$ cat src/rtl/peres_pkg.sv
// Shared Peres-gate types and helpers for the reversible adder.
// Gate model: P = a, Q = a^b, R = (a&b)^c.
package peres_pkg;

  typedef struct packed {
    logic p;
    logic q;
    logic r;
  } peres_t;

  localparam logic OP_ADD = 1'b0;
  localparam logic OP_SUB = 1'b1;

  function automatic peres_t peres(
    input logic a,
    input logic b,
    input logic c
  );
    peres_t g;
    g.p = a;
    g.q = a ^ b;
    g.r = (a & b) ^ c;
    return g;
  endfunction

  function automatic int seg_width(
    input int width,
    input int stages
  );
    return width / stages;
  endfunction

endpackage

$ cat src/rtl/peres_fa_slice.sv
// SLICE-bit ripple of two-Peres full adders (combinational).
// Ports: a, b (b_eff), cin -> sum, cout, c_msb_in, g0 (P1), g1 (P2).
module peres_fa_slice
  import peres_pkg::*;
#(
  parameter int SLICE = 4
) (
  input  logic [SLICE-1:0] a,
  input  logic [SLICE-1:0] b,
  input  logic             cin,
  output logic [SLICE-1:0] sum,
  output logic             cout,
  output logic             c_msb_in,
  output logic [SLICE-1:0] g0,
  output logic [SLICE-1:0] g1
);

  logic [SLICE:0] c;
  peres_t         t1;
  peres_t         t2;

  always_comb begin
    c    = '0;
    c[0] = cin;
    sum  = '0;
    g0   = '0;
    g1   = '0;
    t1   = '0;
    t2   = '0;
    for (int i = 0; i < SLICE; i++) begin
      t1       = peres(a[i], b[i], 1'b0);
      t2       = peres(t1.q, c[i], t1.r);
      sum[i]   = t2.q;
      c[i+1]   = t2.r;
      g0[i]    = t1.p;
      g1[i]    = t2.p;
    end
  end

  assign cout     = c[SLICE];
  assign c_msb_in = c[SLICE-1];

endmodule

$ cat src/rtl/peres_pipe_adder.sv
// Pipelined reversible add/sub built from Peres-gate full adders.
// Ports: valid/ready in (a,b,cin,op_sub), valid/ready out (sum,cout,ovf,garb).
module peres_pipe_adder
  import peres_pkg::*;
#(
  parameter int WIDTH  = 16,
  parameter int STAGES = 4
) (
  input  logic               clk,
  input  logic               rst_n,
  input  logic               in_valid,
  output logic               in_ready,
  input  logic [WIDTH-1:0]   a,
  input  logic [WIDTH-1:0]   b,
  input  logic               cin,
  input  logic               op_sub,
  output logic               out_valid,
  input  logic               out_ready,
  output logic [WIDTH-1:0]   sum,
  output logic               cout,
  output logic               ovf,
  output logic [2*WIDTH-1:0] garb
);

  localparam int SW = seg_width(WIDTH, STAGES);
  localparam int L  = STAGES - 1;

  if (WIDTH < 2 || STAGES < 1 || STAGES > WIDTH ||
      WIDTH % STAGES != 0) begin : g_bad_cfg
    $error("peres_pipe_adder: illegal WIDTH/STAGES");
  end

  // Every register carries full-width words; bits above the
  // processed boundary of sum/garbage are don't-care until
  // a later segment fills them.
  typedef struct packed {
    logic [WIDTH-1:0] a;
    logic [WIDTH-1:0] b;
    logic [WIDTH-1:0] sum;
    logic [WIDTH-1:0] g0;
    logic [WIDTH-1:0] g1;
    logic             carry;
    logic             cmsb;
  } seg_t;

  seg_t              seed;
  seg_t              src   [STAGES];
  seg_t              nxt   [STAGES];
  seg_t              seg_q [STAGES];
  logic [STAGES-1:0] valid;
  logic [STAGES-1:0] vin;
  logic [STAGES:0]   rdy;

  assign seed = '{
    a:     a,
    b:     b ^ {WIDTH{op_sub == OP_SUB}},
    sum:   '0,
    g0:    '0,
    g1:    '0,
    carry: cin ^ (op_sub == OP_SUB),
    cmsb:  1'b0
  };

  always_comb begin
    rdy         = '0;
    rdy[STAGES] = out_ready;
    for (int k = STAGES - 1; k >= 0; k--) begin
      rdy[k] = !valid[k] || rdy[k+1];
    end
  end

  for (genvar k = 0; k < STAGES; k++) begin : g_seg
    localparam int LO = k * SW;

    logic [SW-1:0]    s;
    logic [SW-1:0]    p1;
    logic [SW-1:0]    p2;
    logic             co;
    logic             cm;
    logic [WIDTH-1:0] sum_n;
    logic [WIDTH-1:0] g0_n;
    logic [WIDTH-1:0] g1_n;

    if (k == 0) begin : g_first
      assign src[k] = seed;
      assign vin[k] = in_valid;
    end else begin : g_next
      assign src[k] = seg_q[k-1];
      assign vin[k] = valid[k-1];
    end

    peres_fa_slice #(
      .SLICE(SW)
    ) u_slice (
      .a        (src[k].a[LO +: SW]),
      .b        (src[k].b[LO +: SW]),
      .cin      (src[k].carry),
      .sum      (s),
      .cout     (co),
      .c_msb_in (cm),
      .g0       (p1),
      .g1       (p2)
    );

    always_comb begin
      sum_n           = src[k].sum;
      g0_n            = src[k].g0;
      g1_n            = src[k].g1;
      sum_n[LO +: SW] = s;
      g0_n[LO +: SW]  = p1;
      g1_n[LO +: SW]  = p2;
    end

    assign nxt[k] = '{
      a:     src[k].a,
      b:     src[k].b,
      sum:   sum_n,
      g0:    g0_n,
      g1:    g1_n,
      carry: co,
      cmsb:  cm
    };
  end

  always_ff @(posedge clk or negedge rst_n) begin
    if (!rst_n) begin
      valid <= '0;
      for (int k = 0; k < STAGES; k++) begin
        seg_q[k] <= '0;
      end
    end else begin
      for (int k = 0; k < STAGES; k++) begin
        if (rdy[k]) begin
          valid[k] <= vin[k];
          if (vin[k]) begin
            seg_q[k] <= nxt[k];
          end
        end
      end
    end
  end

  assign in_ready  = rdy[0];
  assign out_valid = valid[L];
  assign sum       = seg_q[L].sum;
  assign cout      = seg_q[L].carry;
  assign ovf       = seg_q[L].carry ^ seg_q[L].cmsb;
  assign garb      = {seg_q[L].g1, seg_q[L].g0};

endmodule

$ cat config.mk
export PLATFORM = asap7
export DESIGN_NAME = peres_pipe_adder
export DESIGN_NICKNAME = d
export VERILOG_FILES = /design/src/rtl/peres_pkg.sv /design/src/rtl/peres_fa_slice.sv /design/src/rtl/peres_pipe_adder.sv
export SDC_FILE = /design/constraint.sdc
export NUM_CORES = 1
export LEC_CHECK = 0
export ABC_AREA = 1
export CORE_AREA = 1 1 18.2 18.4
export CORNER = TC
export CTS_CLUSTER_SIZE = 16
export DETAILED_ROUTE_END_ITERATION = 7
export DIE_AREA = 0 0 19.2 19.4
export DONT_BUFFER_PORTS = 1
export GPL_ROUTABILITY_DRIVEN = 1
export MAX_ROUTING_LAYER = M5
export SETUP_SLACK_MARGIN = 5.0
export SLEW_MARGIN = 10
export SYNTH_ARGS = -nofsm -noshare
export SYNTH_HDL_FRONTEND = slang
export SYNTH_SLANG_ARGS = --single-unit
export TNS_END_PERCENT = 100
$ cat constraint.sdc
# times in ps, capacitances in fF
create_clock -name clk -period 540 [get_ports clk]
set_input_delay 0 -clock clk [delete_from_list [all_inputs] [get_ports clk]]
set_output_delay 0 -clock clk [all_outputs]
set_load 1 [all_outputs]
-- After elaboration in Yosys (flattened, before gate mapping)
Index checks and enable logic that the tools add are counted.
- memory bits (read-only): 0
- output and inout port bits: 52
- latch bits: 0
- logic and storage cells: 122
- register bits after elaboration: 225
- RAM bits: 0
- memories: 0
- order comparisons: 0
- multiply operators: 0
- divide/modulo/power cells: 0
- muxes and demuxes: 0
- bitwise gates (word level): 83
- shift operators: 0
- add/sub/neg operators: 0
- equality and inequality tests: 0
- reductions and logical operators: 12
- operator list (kind ; number):
    $xor A1 B1 Y1 ; 50
    $and A1 B1 Y1 ; 32
    $xor A16 B16 Y16 ; 1
    $reduce_and A2 Y1 ; 4
    $logic_not A1 Y1 ; 4
    $logic_or A1 B1 Y1 ; 4

-- Longest topological paths before layout
Gate-level depths: netlist of the first run.
- word-level depth: 10
- depth in mapped cells: 12

-- Hierarchy
A second synthesis of the first run with hierarchy kept.
- cells, all modules: 915
- area total of the unflattened synthesis: 130.491 um^2
- by module, submodules not included (module ; seq. area each (um^2) ; cells an instance ; area each (um^2) ; times used):
    peres_pipe_adder ; 67.097 ; 835 ; 121.860 ; 1
    peres_fa_slice ; 0.000 ; 20 ; 2.158 ; 4

-- Least setup slack after synthesis of the first run
No wires, ideal clock.
- kind: register to register
- start point: register seg_q (netlist bit nxt[156])
- end point: register seg_q (netlist bit g_seg[3].sum_n[11])
- setup slack: 213.8 ps
- cell stages (with the launch flop): 11
- clock period less this slack: 326.2 ps
- arrival: 298.6 ps
- data required time: 512.4 ps
- buffers on the path: 0
- cell sequence: DFFASRHQNx1 INVx1 FAx1 INVx1 FAx1 INVx1 FAx1 INVx1 FAx1 OR3x1 OAI21x1
- cells in the longest elaborated chain, start to end: 8
- ends and longest elaborated chain (what ; line ; RTL):
    from (decl) ; peres_pipe_adder.sv:49 ; seg_t seg_q [STAGES];
    from (signal, indexed assignment) ; peres_pipe_adder.sv:136 ; seg_q[k] <= nxt[k];
    $xor A1 B1 Y1 ; peres_pkg.sv:21 ; g.q = a ^ b;
    $and A1 B1 Y1 ; peres_pkg.sv:22 ; g.r = (a & b) ^ c;
    $xor A1 B1 Y1 (*) ; peres_pkg.sv:22 ;
    $and A1 B1 Y1 (*) ; peres_pkg.sv:22 ;
    $xor A1 B1 Y1 (*) ; peres_pkg.sv:22 ;
    $and A1 B1 Y1 (*) ; peres_pkg.sv:22 ;
    $xor A1 B1 Y1 (*) ; peres_pkg.sv:22 ;
    $xor A1 B1 Y1 (*) ; peres_pkg.sv:21 ;
Every way passes the cells marked *; elsewhere a longest branch is shown, timed or not.
A chain may end at the register's enable or synchronous reset.

-- Worst setup path in the final report of the first run
- start point: register valid[3]
- end point: register seg_q (netlist bit nxt[229])
- cells in the longest elaborated chain, start to end: 6
- ends and longest elaborated chain (what ; line ; RTL):
    from (decl) ; peres_pipe_adder.sv:50 ; logic [STAGES-1:0] valid;
    from (signal, indexed assignment) ; peres_pipe_adder.sv:134 ; valid[k] <= vin[k];
    $logic_not A1 Y1 ; peres_pipe_adder.sv:68 ; rdy[k] = !valid[k] || rdy[k+1];
    $logic_or A1 B1 Y1 (4 in a row) ; peres_pipe_adder.sv:68 ;
    named net in_ready ; peres_pipe_adder.sv:12 ; output logic in_ready,
    $reduce_and A2 Y1 (no source line) ; - ;
The timed path passes the listed nets, and every way through them passes these cells.

==> reports/results.txt, run 1 <==
Status: finished, final reports clean
Flop2flop setup slack: 141 ps
Vias per std cell: 5.66
HPWL after DPL: 1420 um
GRT Overall Usage: 0.0939
Post-CTS setup buffers: 0
Final hold violations: 0
Setup crit end kind: flip-flop
Flops & latches, synth: 177
H-tree Lvls: 4
CP Cell Sequence: NOR3x2 -> NAND3x1 -> BUFx3 -> NAND3x1 -> BUFx2 -> NAND2x2 -> BUFx2
First-pass GRT wire length: 3460 um
CTS tree: built
Setup ws final: 141 ps
Die Area: 372 um^2
WL per Instance: 1.62 um
Post-synth ARST share: 1.00
Worst-path clk slew: 21 ps
Critical path class: flip-flop to flip-flop
Xor and xnor area share after synthesis: 0.0418
Worst Skew: 7.45 ps
Starting Density: 0.439
Routed Antenna Nets: 0
Worst Path Max Fanout: 21
Switch Pwr: 562 uW
CP top delay family: simple AND/OR/NAND/NOR gates
Total gr overflow: 0
Avg Inst Size Synth: 0.150 um^2
Fillers: 1506
WP buf/inv: 3
Synth cell count leaders: DFFASRHQNx1 (177), INVx1 (155), NOR2x1 (131)
Vias: 7383
Relative slew slack: 0.249
Cts bufs inserted: 17
Clock power share: 0.209
Fraction of the mapped netlist area in simple logic gates: 0.168
Die height: 19.4 um
Clk Latency, worst-skew pair: 87 ps
Internal Power: 1.02 mW
Clock Path Buffers: 2
Clock Root Buffer: BUFx4
Hold crit path type: primary input to flip-flop
Switch share: 0.355
Startpoint Class: flip-flop
Worst slack, placed: 179 ps
Comb pwr share: 0.365
DRC viols: 0
Ranking of synthesized cells by area: DFFASRHQNx1 (51%), NOR2x1 (8.8%), AO21x1 (6.2%), INVx1 (5.2%), OAI21x1 (4.1%)
Layout net count: 1217
Final setup TNS: 0 ps
Largest family of logic cells by synthesized area: simple AND/OR/NAND/NOR gates
Sequential fraction of design power: 0.426
DR iter-0 viols: 289
Max incr delay on CP: 100 ps
CP max stage cell: NAND3x1
Die Width: 19.2 um
Max VDD drop: 0.00282 V
I/O pins: 90
Routability Congestion: 0.557
Leak: 91.4 nW
F_max: 2510 MHz
Post-synth top area share: 0.515
Drt pass-1 iters: 4
RSZ-0062 raised after global routing: false
Port bufs: 0
Ant diodes: 0
Mapped cell area: 130 um^2
Final setup fails: 0
Yosys top cell by area: DFFASRHQNx1
WP data required: 607 ps
Largest net degree at the start of global routing: 178
Post-Syn Instances: 871
Sequential area share after synthesis: 0.515
Routed WL: 2110 um
Yosys warnings: 1
Final period utilization: 0.738
Row count: 64
DP Cell Count: 1092
Final max-slew violation count: 0
Critical path arrival: 465 ps
Core area: 297 um^2
CTS Sinks: 177
Post-layout instance area: 154 um^2
Yosys cell types: 24
Non-Filler Instances: 1304
Main flop type after synthesis: DFFASRHQNx1
Synth-to-layout area growth: 18.4%
Min Hold Slack: 2.42 ps
Adder-cell share of the synthesized area: 0.0251
Most frequent cell after synthesis: DFFASRHQNx1
Compound-Gate Fraction of Synth Area: 0.136
Vias in the first global route: 6784
Fraction of layout cells with a size suffix above 1: 0.252
Power Dens Cells: 10300 nW/um^2
Max-cap violations: 0
Area of placed instances: 135 um^2
Fin crit period: 399 ps
Worst slew pin tran: 240 ps
final cells by class:
class	count	area [um^2]	area share
repair buffers	187	14.8	0.0962
flip-flops and latches	177	67.1	0.435
well taps	128	3.73	0.0242
inverters	158	6.95	0.0451
clock buffers	24	4.61	0.0299
clock inverters	8	0.977	0.00633
tie cells	177	7.74	0.0502
multi-input cells	445	48.3	0.313
metal layers:
layer	vias up	wire, um	share of wire	global-route usage
M1	2933	-	-	-
M2	4105	925	0.44	0.189
M3	297	992	0.47	0.131
M4	48	148	0.070	0.0207
M5	0	45	0.021	0.0164
M6	0	0	0	-
M7	-	0	0	-
cell usage in the layout (no fill, tap or decap):
master,count
XNOR2x2,9
NAND2x1,45
INVx6,2
BUFx3,4
BUFx24,2
INVx1,155
AOI21x1,35
NAND3x1,3
FAx1,16
NOR3x2,1
BUFx8,4
BUFx6f,3
BUFx10,20
INVx2,3
TIEHIx1,177
NAND2x2,5
NOR2x2,30
OR3x1,4
CKINVDCx5p33,1
INVx3,1
NAND3x2,1
BUFx4,1
BUFx2,177
OAI21x1,46
OA21x2,2
DFFASRHQNx1,177
INVx4,4
XOR2x2,25
AO21x1,91
NOR2x1,131
AO21x2,1
what timing repair did:
item                                    in CTS  in global routing
endpoints found under the setup margin       0                  0
endpoints found under the hold margin      247                 18
hold buffers                               175                  3
sequential cells by signal, summed over array words and instances (netlist names):
register     flops
cout             1
g_seg.g1_n      24
g_seg.sum_n     24
garb            32
nxt             72
seg_q            4
sum             16
valid            4
stage by stage:
step                      power, mW  utilization
after floorplan                1.22            -
after global routing           1.65        0.520
after global placement         1.21        0.454
after detailed placement       1.21        0.454
after CTS                      1.59        0.516
final                          1.58        0.520
logic make-up after synthesis:
| logic type | count (synthesis) |
|---|---|
| buffers and inverters | 248 |
| DFF | 177 |
| AOI/OAI and AO/OA | 175 |
| and+or+nand+nor | 220 |
| adders and majority gates | 16 |
| other | 1 |
| xor gates and xnor gates | 34 |
final timing paths:
kind	start	end	cells after the start
setup / recovery	valid[3]	nxt[229]	7
hold / removal	op_sub	g_seg[1].sum_n[0]	7
setup reg to reg	valid[3]	nxt[229]	7
hold reg to reg	nxt[244]	nxt[162]	1
max in group asynchronous	rst_n	nxt[222]	8
min in group asynchronous	rst_n	sum[14]	7
tightest hold or removal path, stage by stage:
cell	delay (ps)
XOR2x2	24
INVx1	12
FAx1	15
BUFx2	20
NOR2x1	9
BUFx2	17
NOR2x1	8
power groups by stage:
stage | Sequential [mW] | Clock (mW) | Combinational [mW]
finish | 0.674 | 0.331 | 0.578
floorplan | 0.672 | 0 | 0.550
CTS | 0.675 | 0.335 | 0.582
global route | 0.683 | 0.345 | 0.618
detailed placement | 0.684 | 0 | 0.530
global placement | 0.683 | 0 | 0.527
Note: power is estimated with default switching activity, not from simulation.
==> inputs of run 2 (changes only) <==
==> constraint.sdc (replaced) <==
# times in ps, capacitances in fF
create_clock -name clk -period 360 [get_ports clk]
set_input_delay 0 -clock clk [delete_from_list [all_inputs] [get_ports clk]]
set_output_delay 0 -clock clk [all_outputs]
set_load 1 [all_outputs]
==> run 2 against run 1 <==
Clock skew fell by 0.86 ps. Hold slack improved by 1.1 ps. Count of clock-buffer cells in the layout fell by 6. Global-route usage rose by 0.10 points. Via count rose by 0.58%. Final area rose by 1.1%. Critical path depth rose by 3. Largest power group unchanged.
==> reports/results.txt, run 2 (same netlist as run 1, synthesis figures left out) <==
Layout net count: 1229
HPWL after DPL: 1450 um
RSZ-0062 raised after global routing: true
Vias: 7426
Critical path arrival: 414 ps
Internal Power: 1.48 mW
Cts bufs inserted: 17
DRC viols: 0
Clk Latency, worst-skew pair: 87 ps
Comb pwr share: 0.373
Die Area: 372 um^2
Sequential fraction of design power: 0.429
DR iter-0 viols: 221
CTS Sinks: 177
Fin crit period: 346 ps
Routability Congestion: 0.557
Relative slew slack: 0.231
Final period utilization: 0.960
Status: finished, final reports clean
Wire length on M4: 128 um
Worst Path Max Fanout: 6
Area of placed instances: 136 um^2
Final max-slew violation count: 0
Die height: 19.4 um
Crit path from: valid[1]
Core area: 297 um^2
Most frequent cells in the layout: BUFx2 (179), DFFASRHQNx1 (177), TIEHIx1 (177)
WP data required: 429 ps
Critical path class: flip-flop to flip-flop
Synth-to-layout area growth: 19.7%
Max incr delay on CP: 85 ps
Worst slew pin tran: 246 ps
Final setup TNS: 0 ps
Ant diodes: 0
Max-cap violations: 0
Clock power share: 0.198
Post-layout instance area: 156 um^2
Vias in the first global route: 6942
CTS tree: built
Starting Density: 0.439
Worst min-delay path startpoint: op_sub
H-tree Lvls: 4
Largest net degree at the start of global routing: 178
Startpoint Class: flip-flop
Worst path most repeated cell: BUFx2
Worst Skew: 6.59 ps
Fillers: 1584
Switch share: 0.368
Worst-path clk slew: 19 ps
Most common cell after layout, fill and taps aside: BUFx2
Port bufs: 0
R2R Path Start: valid[1]
F_max: 2890 MHz
Leak: 92.6 nW
Largest register FFs: 72
Routed WL: 2110 um
DRT M2 WL: 932 um
Total gr overflow: 0
Clock Path Buffers: 2
Hold crit path type: primary input to flip-flop
M3 wire length: 1010 um
Switch Pwr: 865 uW
Setup crit end kind: flip-flop
CP Cell Sequence: INVx2 -> NAND3x2 -> OAI21x1 -> BUFx6f -> BUFx3 -> NOR2x2 -> BUFx2 -> BUFx2 -> NOR2x1 -> BUFx2
Vias per std cell: 5.64
Final hold violations: 0
Row count: 64
WL per Instance: 1.60 um
First-pass GRT wire length: 3510 um
Routed Antenna Nets: 0
Die Width: 19.2 um
CP max stage cell: DFFASRHQNx1
GRT Overall Usage: 0.0949
Drt pass-1 iters: 4
Clock Root Buffer: BUFx4
Final setup fails: 0
Max VDD drop: 0.00432 V
I/O pins: 90
Power Dens Cells: 15100 nW/um^2
Fraction of layout cells with a size suffix above 1: 0.260
==> run 2: cell count changes in the layout (fill, tap and decap cells not counted), sizes merged <==
cell	change
BUF	+6
CKINVDC	+4
INV	+2
==> run 2: cell type report <==
class	instances	area [um^2]	share of cell area
inverter	158	6.97	0.0447
sequential	177	67.1	0.430
multi-input combinational	445	48.3	0.310
clock inverter	14	2.54	0.0163
clock buffer	18	3.44	0.0221
timing repair buffer	199	16.2	0.104
tap	128	3.73	0.0239
tie	177	7.74	0.0496
==> run 2: per-layer routing <==
layer	vias to the layer above	track usage	part of all wire
M4	46	0.0189	0.061
M6	0	-	0
M1	2956	-	-
M2	4160	0.187	0.44
M5	0	0.0162	0.019
M3	264	0.137	0.48
M7	-	-	0
==> run 2: power groups by stage <==
stage / Combinational, mW / Clock, mW / Sequential (mW)
finish: 0.876 / 0.465 / 1.01
global route: 0.935 / 0.492 / 1.02
CTS: 0.880 / 0.472 / 1.01
detailed placement: 0.805 / 0 / 1.03
global placement: 0.801 / 0 / 1.02
floorplan: 0.824 / 0 / 1.01
==> run 2: worst max-delay path, delay by kind of cell (launching register included) <==
kind                   cells  cell delay [ps]
AOI/OAI and AO/OA          1               39
buffers and inverters      6              157
DFF                        1               85
and+or+nand+nor            3               40
==> run 2: worst paths after layout <==
kind | slack (ps) | depth (start not counted) | end
max | 14 | 10 | nxt[238]
min in group asynchronous | 11 | 7 | sum[12]
max in group asynchronous | 224 | 8 | g_seg[2].sum_n[4]
min | 3 | 7 | g_seg[1].sum_n[0]
max reg2reg | 14 | 10 | nxt[238]
min reg2reg | 54 | 1 | g_seg[2].g1_n[2]
==> run 2: repair_timing <==
item / in CTS / in global routing
endpoints found under the setup margin: 0 / 7
hold buffers: 178 / 2
hold endpoints to repair: 274 / 39
setup buffers: 0 / 2
==> run 2: through the flow <==
| stage | power, mW | std cells | hold slack (ps) | setup slack [ps] | util |
|---|---|---|---|---|---|
| 4_1_cts | 2.37 | 1310 | 0.696 | 9.04 | 0.522 |
| 3_3_place_gp | 1.83 | 1100 | -16.6 | 25.1 | 0.457 |
| 5_1_grt | 2.45 | 1316 | 1.37 | 3.84 | 0.526 |
| 3_5_place_dp | 1.83 | 1100 | -15.7 | 21.2 | 0.457 |
| 2_1_floorplan | 1.83 | 1047 | -21.2 | 33.8 | - |
| 6_report | 2.35 | 1316 | 3.49 | 14.2 | 0.526 |
==> inputs of run 3 (changes only) <==
--- a/config.mk
+++ b/config.mk
@@ -15,7 +15,7 @@
 export GPL_ROUTABILITY_DRIVEN = 1
 export MAX_ROUTING_LAYER = M5
 export SETUP_SLACK_MARGIN = 5.0
-export SLEW_MARGIN = 10
+export SLEW_MARGIN = 20
 export SYNTH_ARGS = -nofsm -noshare
 export SYNTH_HDL_FRONTEND = slang
 export SYNTH_SLANG_ARGS = --single-unit
==> constraint.sdc (replaced) <==
# times in ps, capacitances in fF
create_clock -name clk -period 286 [get_ports clk]
set_input_delay 0 -clock clk [delete_from_list [all_inputs] [get_ports clk]]
set_output_delay 0 -clock clk [all_outputs]
set_load 1 [all_outputs]
==> run 3 against run 2 <==
Clock power increased by 26%. Largest cell class unchanged. The flow now finishes with violations (negative setup slack). Non-clock buffer count increased by 25. Critical path depth unchanged. Maximum frequency increased by 13%. Sequential cell count unchanged.
==> reports/results.txt, run 3 (same netlist as run 1, synthesis figures left out) <==
Hold crit path type: primary input to flip-flop
Fin crit period: 305 ps
Starting Density: 0.439
WL per Instance: 1.61 um
Vias in the first global route: 7145
Largest net degree at the start of global routing: 171
Final period utilization: 1.07
Routed Antenna Nets: 0
HPWL after DPL: 1480 um
Worst Path Max Fanout: 2
Final max-slew violation count: 0
Leak: 96.6 nW
Routability Congestion: 0.573
Final setup fails: 3
Die Width: 19.2 um
Setup ws final: -19.2 ps
Layout net count: 1254
DRC viols: 0
Worst-path clk slew: 17 ps
Row count: 64
Area of placed instances: 138 um^2
Startpoint Class: flip-flop
Drt pass-1 iters: 3
Power Dens Cells: 19000 nW/um^2
Vias per std cell: 5.63
F_max: 3280 MHz
Critical path class: flip-flop to flip-flop
CTS Sinks: 177
Setup crit end kind: flip-flop
First-pass GRT wire length: 3540 um
Post-layout instance area: 158 um^2
I/O pins: 90
Port bufs: 0
Final hold violations: 0
Vias: 7543
Max-cap violations: 0
Most frequent cells in the layout: DFFASRHQNx1 (177), TIEHIx1 (177), BUFx2 (173)
Fraction of layout cells with a size suffix above 1: 0.278
WP data required: 351 ps
RSZ-0062 raised after global routing: true
H-tree Lvls: 4
Worst slew pin tran: 262 ps
Clk Latency, worst-skew pair: 87 ps
DR iter-0 viols: 248
Ant diodes: 0
Total gr overflow: 0
Worst Skew: 6.45 ps
GRT Overall Usage: 0.0960
Synth-to-layout area growth: 21.5%
Cts bufs inserted: 17
Clock Root Buffer: BUFx4
Critical path arrival: 370 ps
Relative slew slack: 0.182
Die Area: 372 um^2
CTS tree: built
Fillers: 1563
Status: complete, but fails checks
Core area: 297 um^2
Die height: 19.4 um
Failing checks: negative setup slack
Final core occ: 0.534
Largest register FFs: 72
Clock Path Buffers: 2
Max VDD drop: 0.00617 V
Routed WL: 2160 um
-- run 3: per-stage QoR --
stage                     power (mW)  hold slack [ps]  worst slack [ps]  std cells  TNS [ps]
final                           3.00             3.66             -19.2       1340     -38.6
after CTS                       3.01            0.381             -27.4       1325     -66.2
after global placement          2.34            -15.0             -22.0       1121     -51.7
after floorplan                 2.31            -21.2             -19.7       1047     -47.4
after global routing            3.12            0.263             -34.5       1340     -94.0
after detailed placement        2.35            -15.9             -26.0       1121     -65.3
-- run 3: area by class of cell --
| cell class | count | area [um^2] | area share |
|---|---|---|---|
| Sequential cell | 177 | 67.1 | 0.424 |
| Multi-Input combinational cell | 445 | 48.5 | 0.306 |
| Timing Repair Buffer | 224 | 19.1 | 0.121 |
| Tie cell | 177 | 7.74 | 0.0489 |
| Inverter | 158 | 7.01 | 0.0443 |
| Clock buffer | 21 | 4.05 | 0.0256 |
| Tap cell | 128 | 3.73 | 0.0236 |
| Clock inverter | 10 | 1.11 | 0.00700 |
-- run 3: worst paths after layout --
kind | start | to | slack (ps) | cells past startpoint
max in group asynchronous | rst_n | seg_q[247] | 165 | 8
max | nxt[156] | g_seg[3].sum_n[11] | -19 | 10
min reg2reg | g_seg[1].g1_n[2] | g_seg[2].g1_n[2] | 51 | 1
min in group asynchronous | rst_n | garb[5] | 11 | 7
min | a[7] | nxt[237] | 4 | 7
max reg2reg | nxt[156] | g_seg[3].sum_n[11] | -19 | 10
-- run 3: report_power, final --
part	internal (mW)	switching, mW	total (mW)
Sequential	1.10	0.158	1.26
Clock	0.309	0.277	0.586
Combinational	0.525	0.632	1.16
Total	1.93	1.07	3.00
-- run 3: what timing repair did --
action	CTS	global route
hold buffers	170	4
cloned	0	2
setup buffers	3	8
pin swaps	7	5
endpoints found under the setup margin	6	37
hold endpoints to repair	354	43
-- run 3: routing by layer --
metal | track usage | wire (um)
M5 | 0.0174 | 44
M6 | - | 0
M7 | - | 0
M3 | 0.141 | 1040
M4 | 0.0199 | 131
M2 | 0.185 | 945
-- run 3: critical path, cell delays in order, from the launching register on --
cell	delay [ps]
DFFASRHQNx1	63
INVx2	14
FAx1	22
INVx1	17
FAx1	22
INVx1	17
FAx1	22
INVx1	18
FAx1	44
OR3x1	35
OAI21x1	9
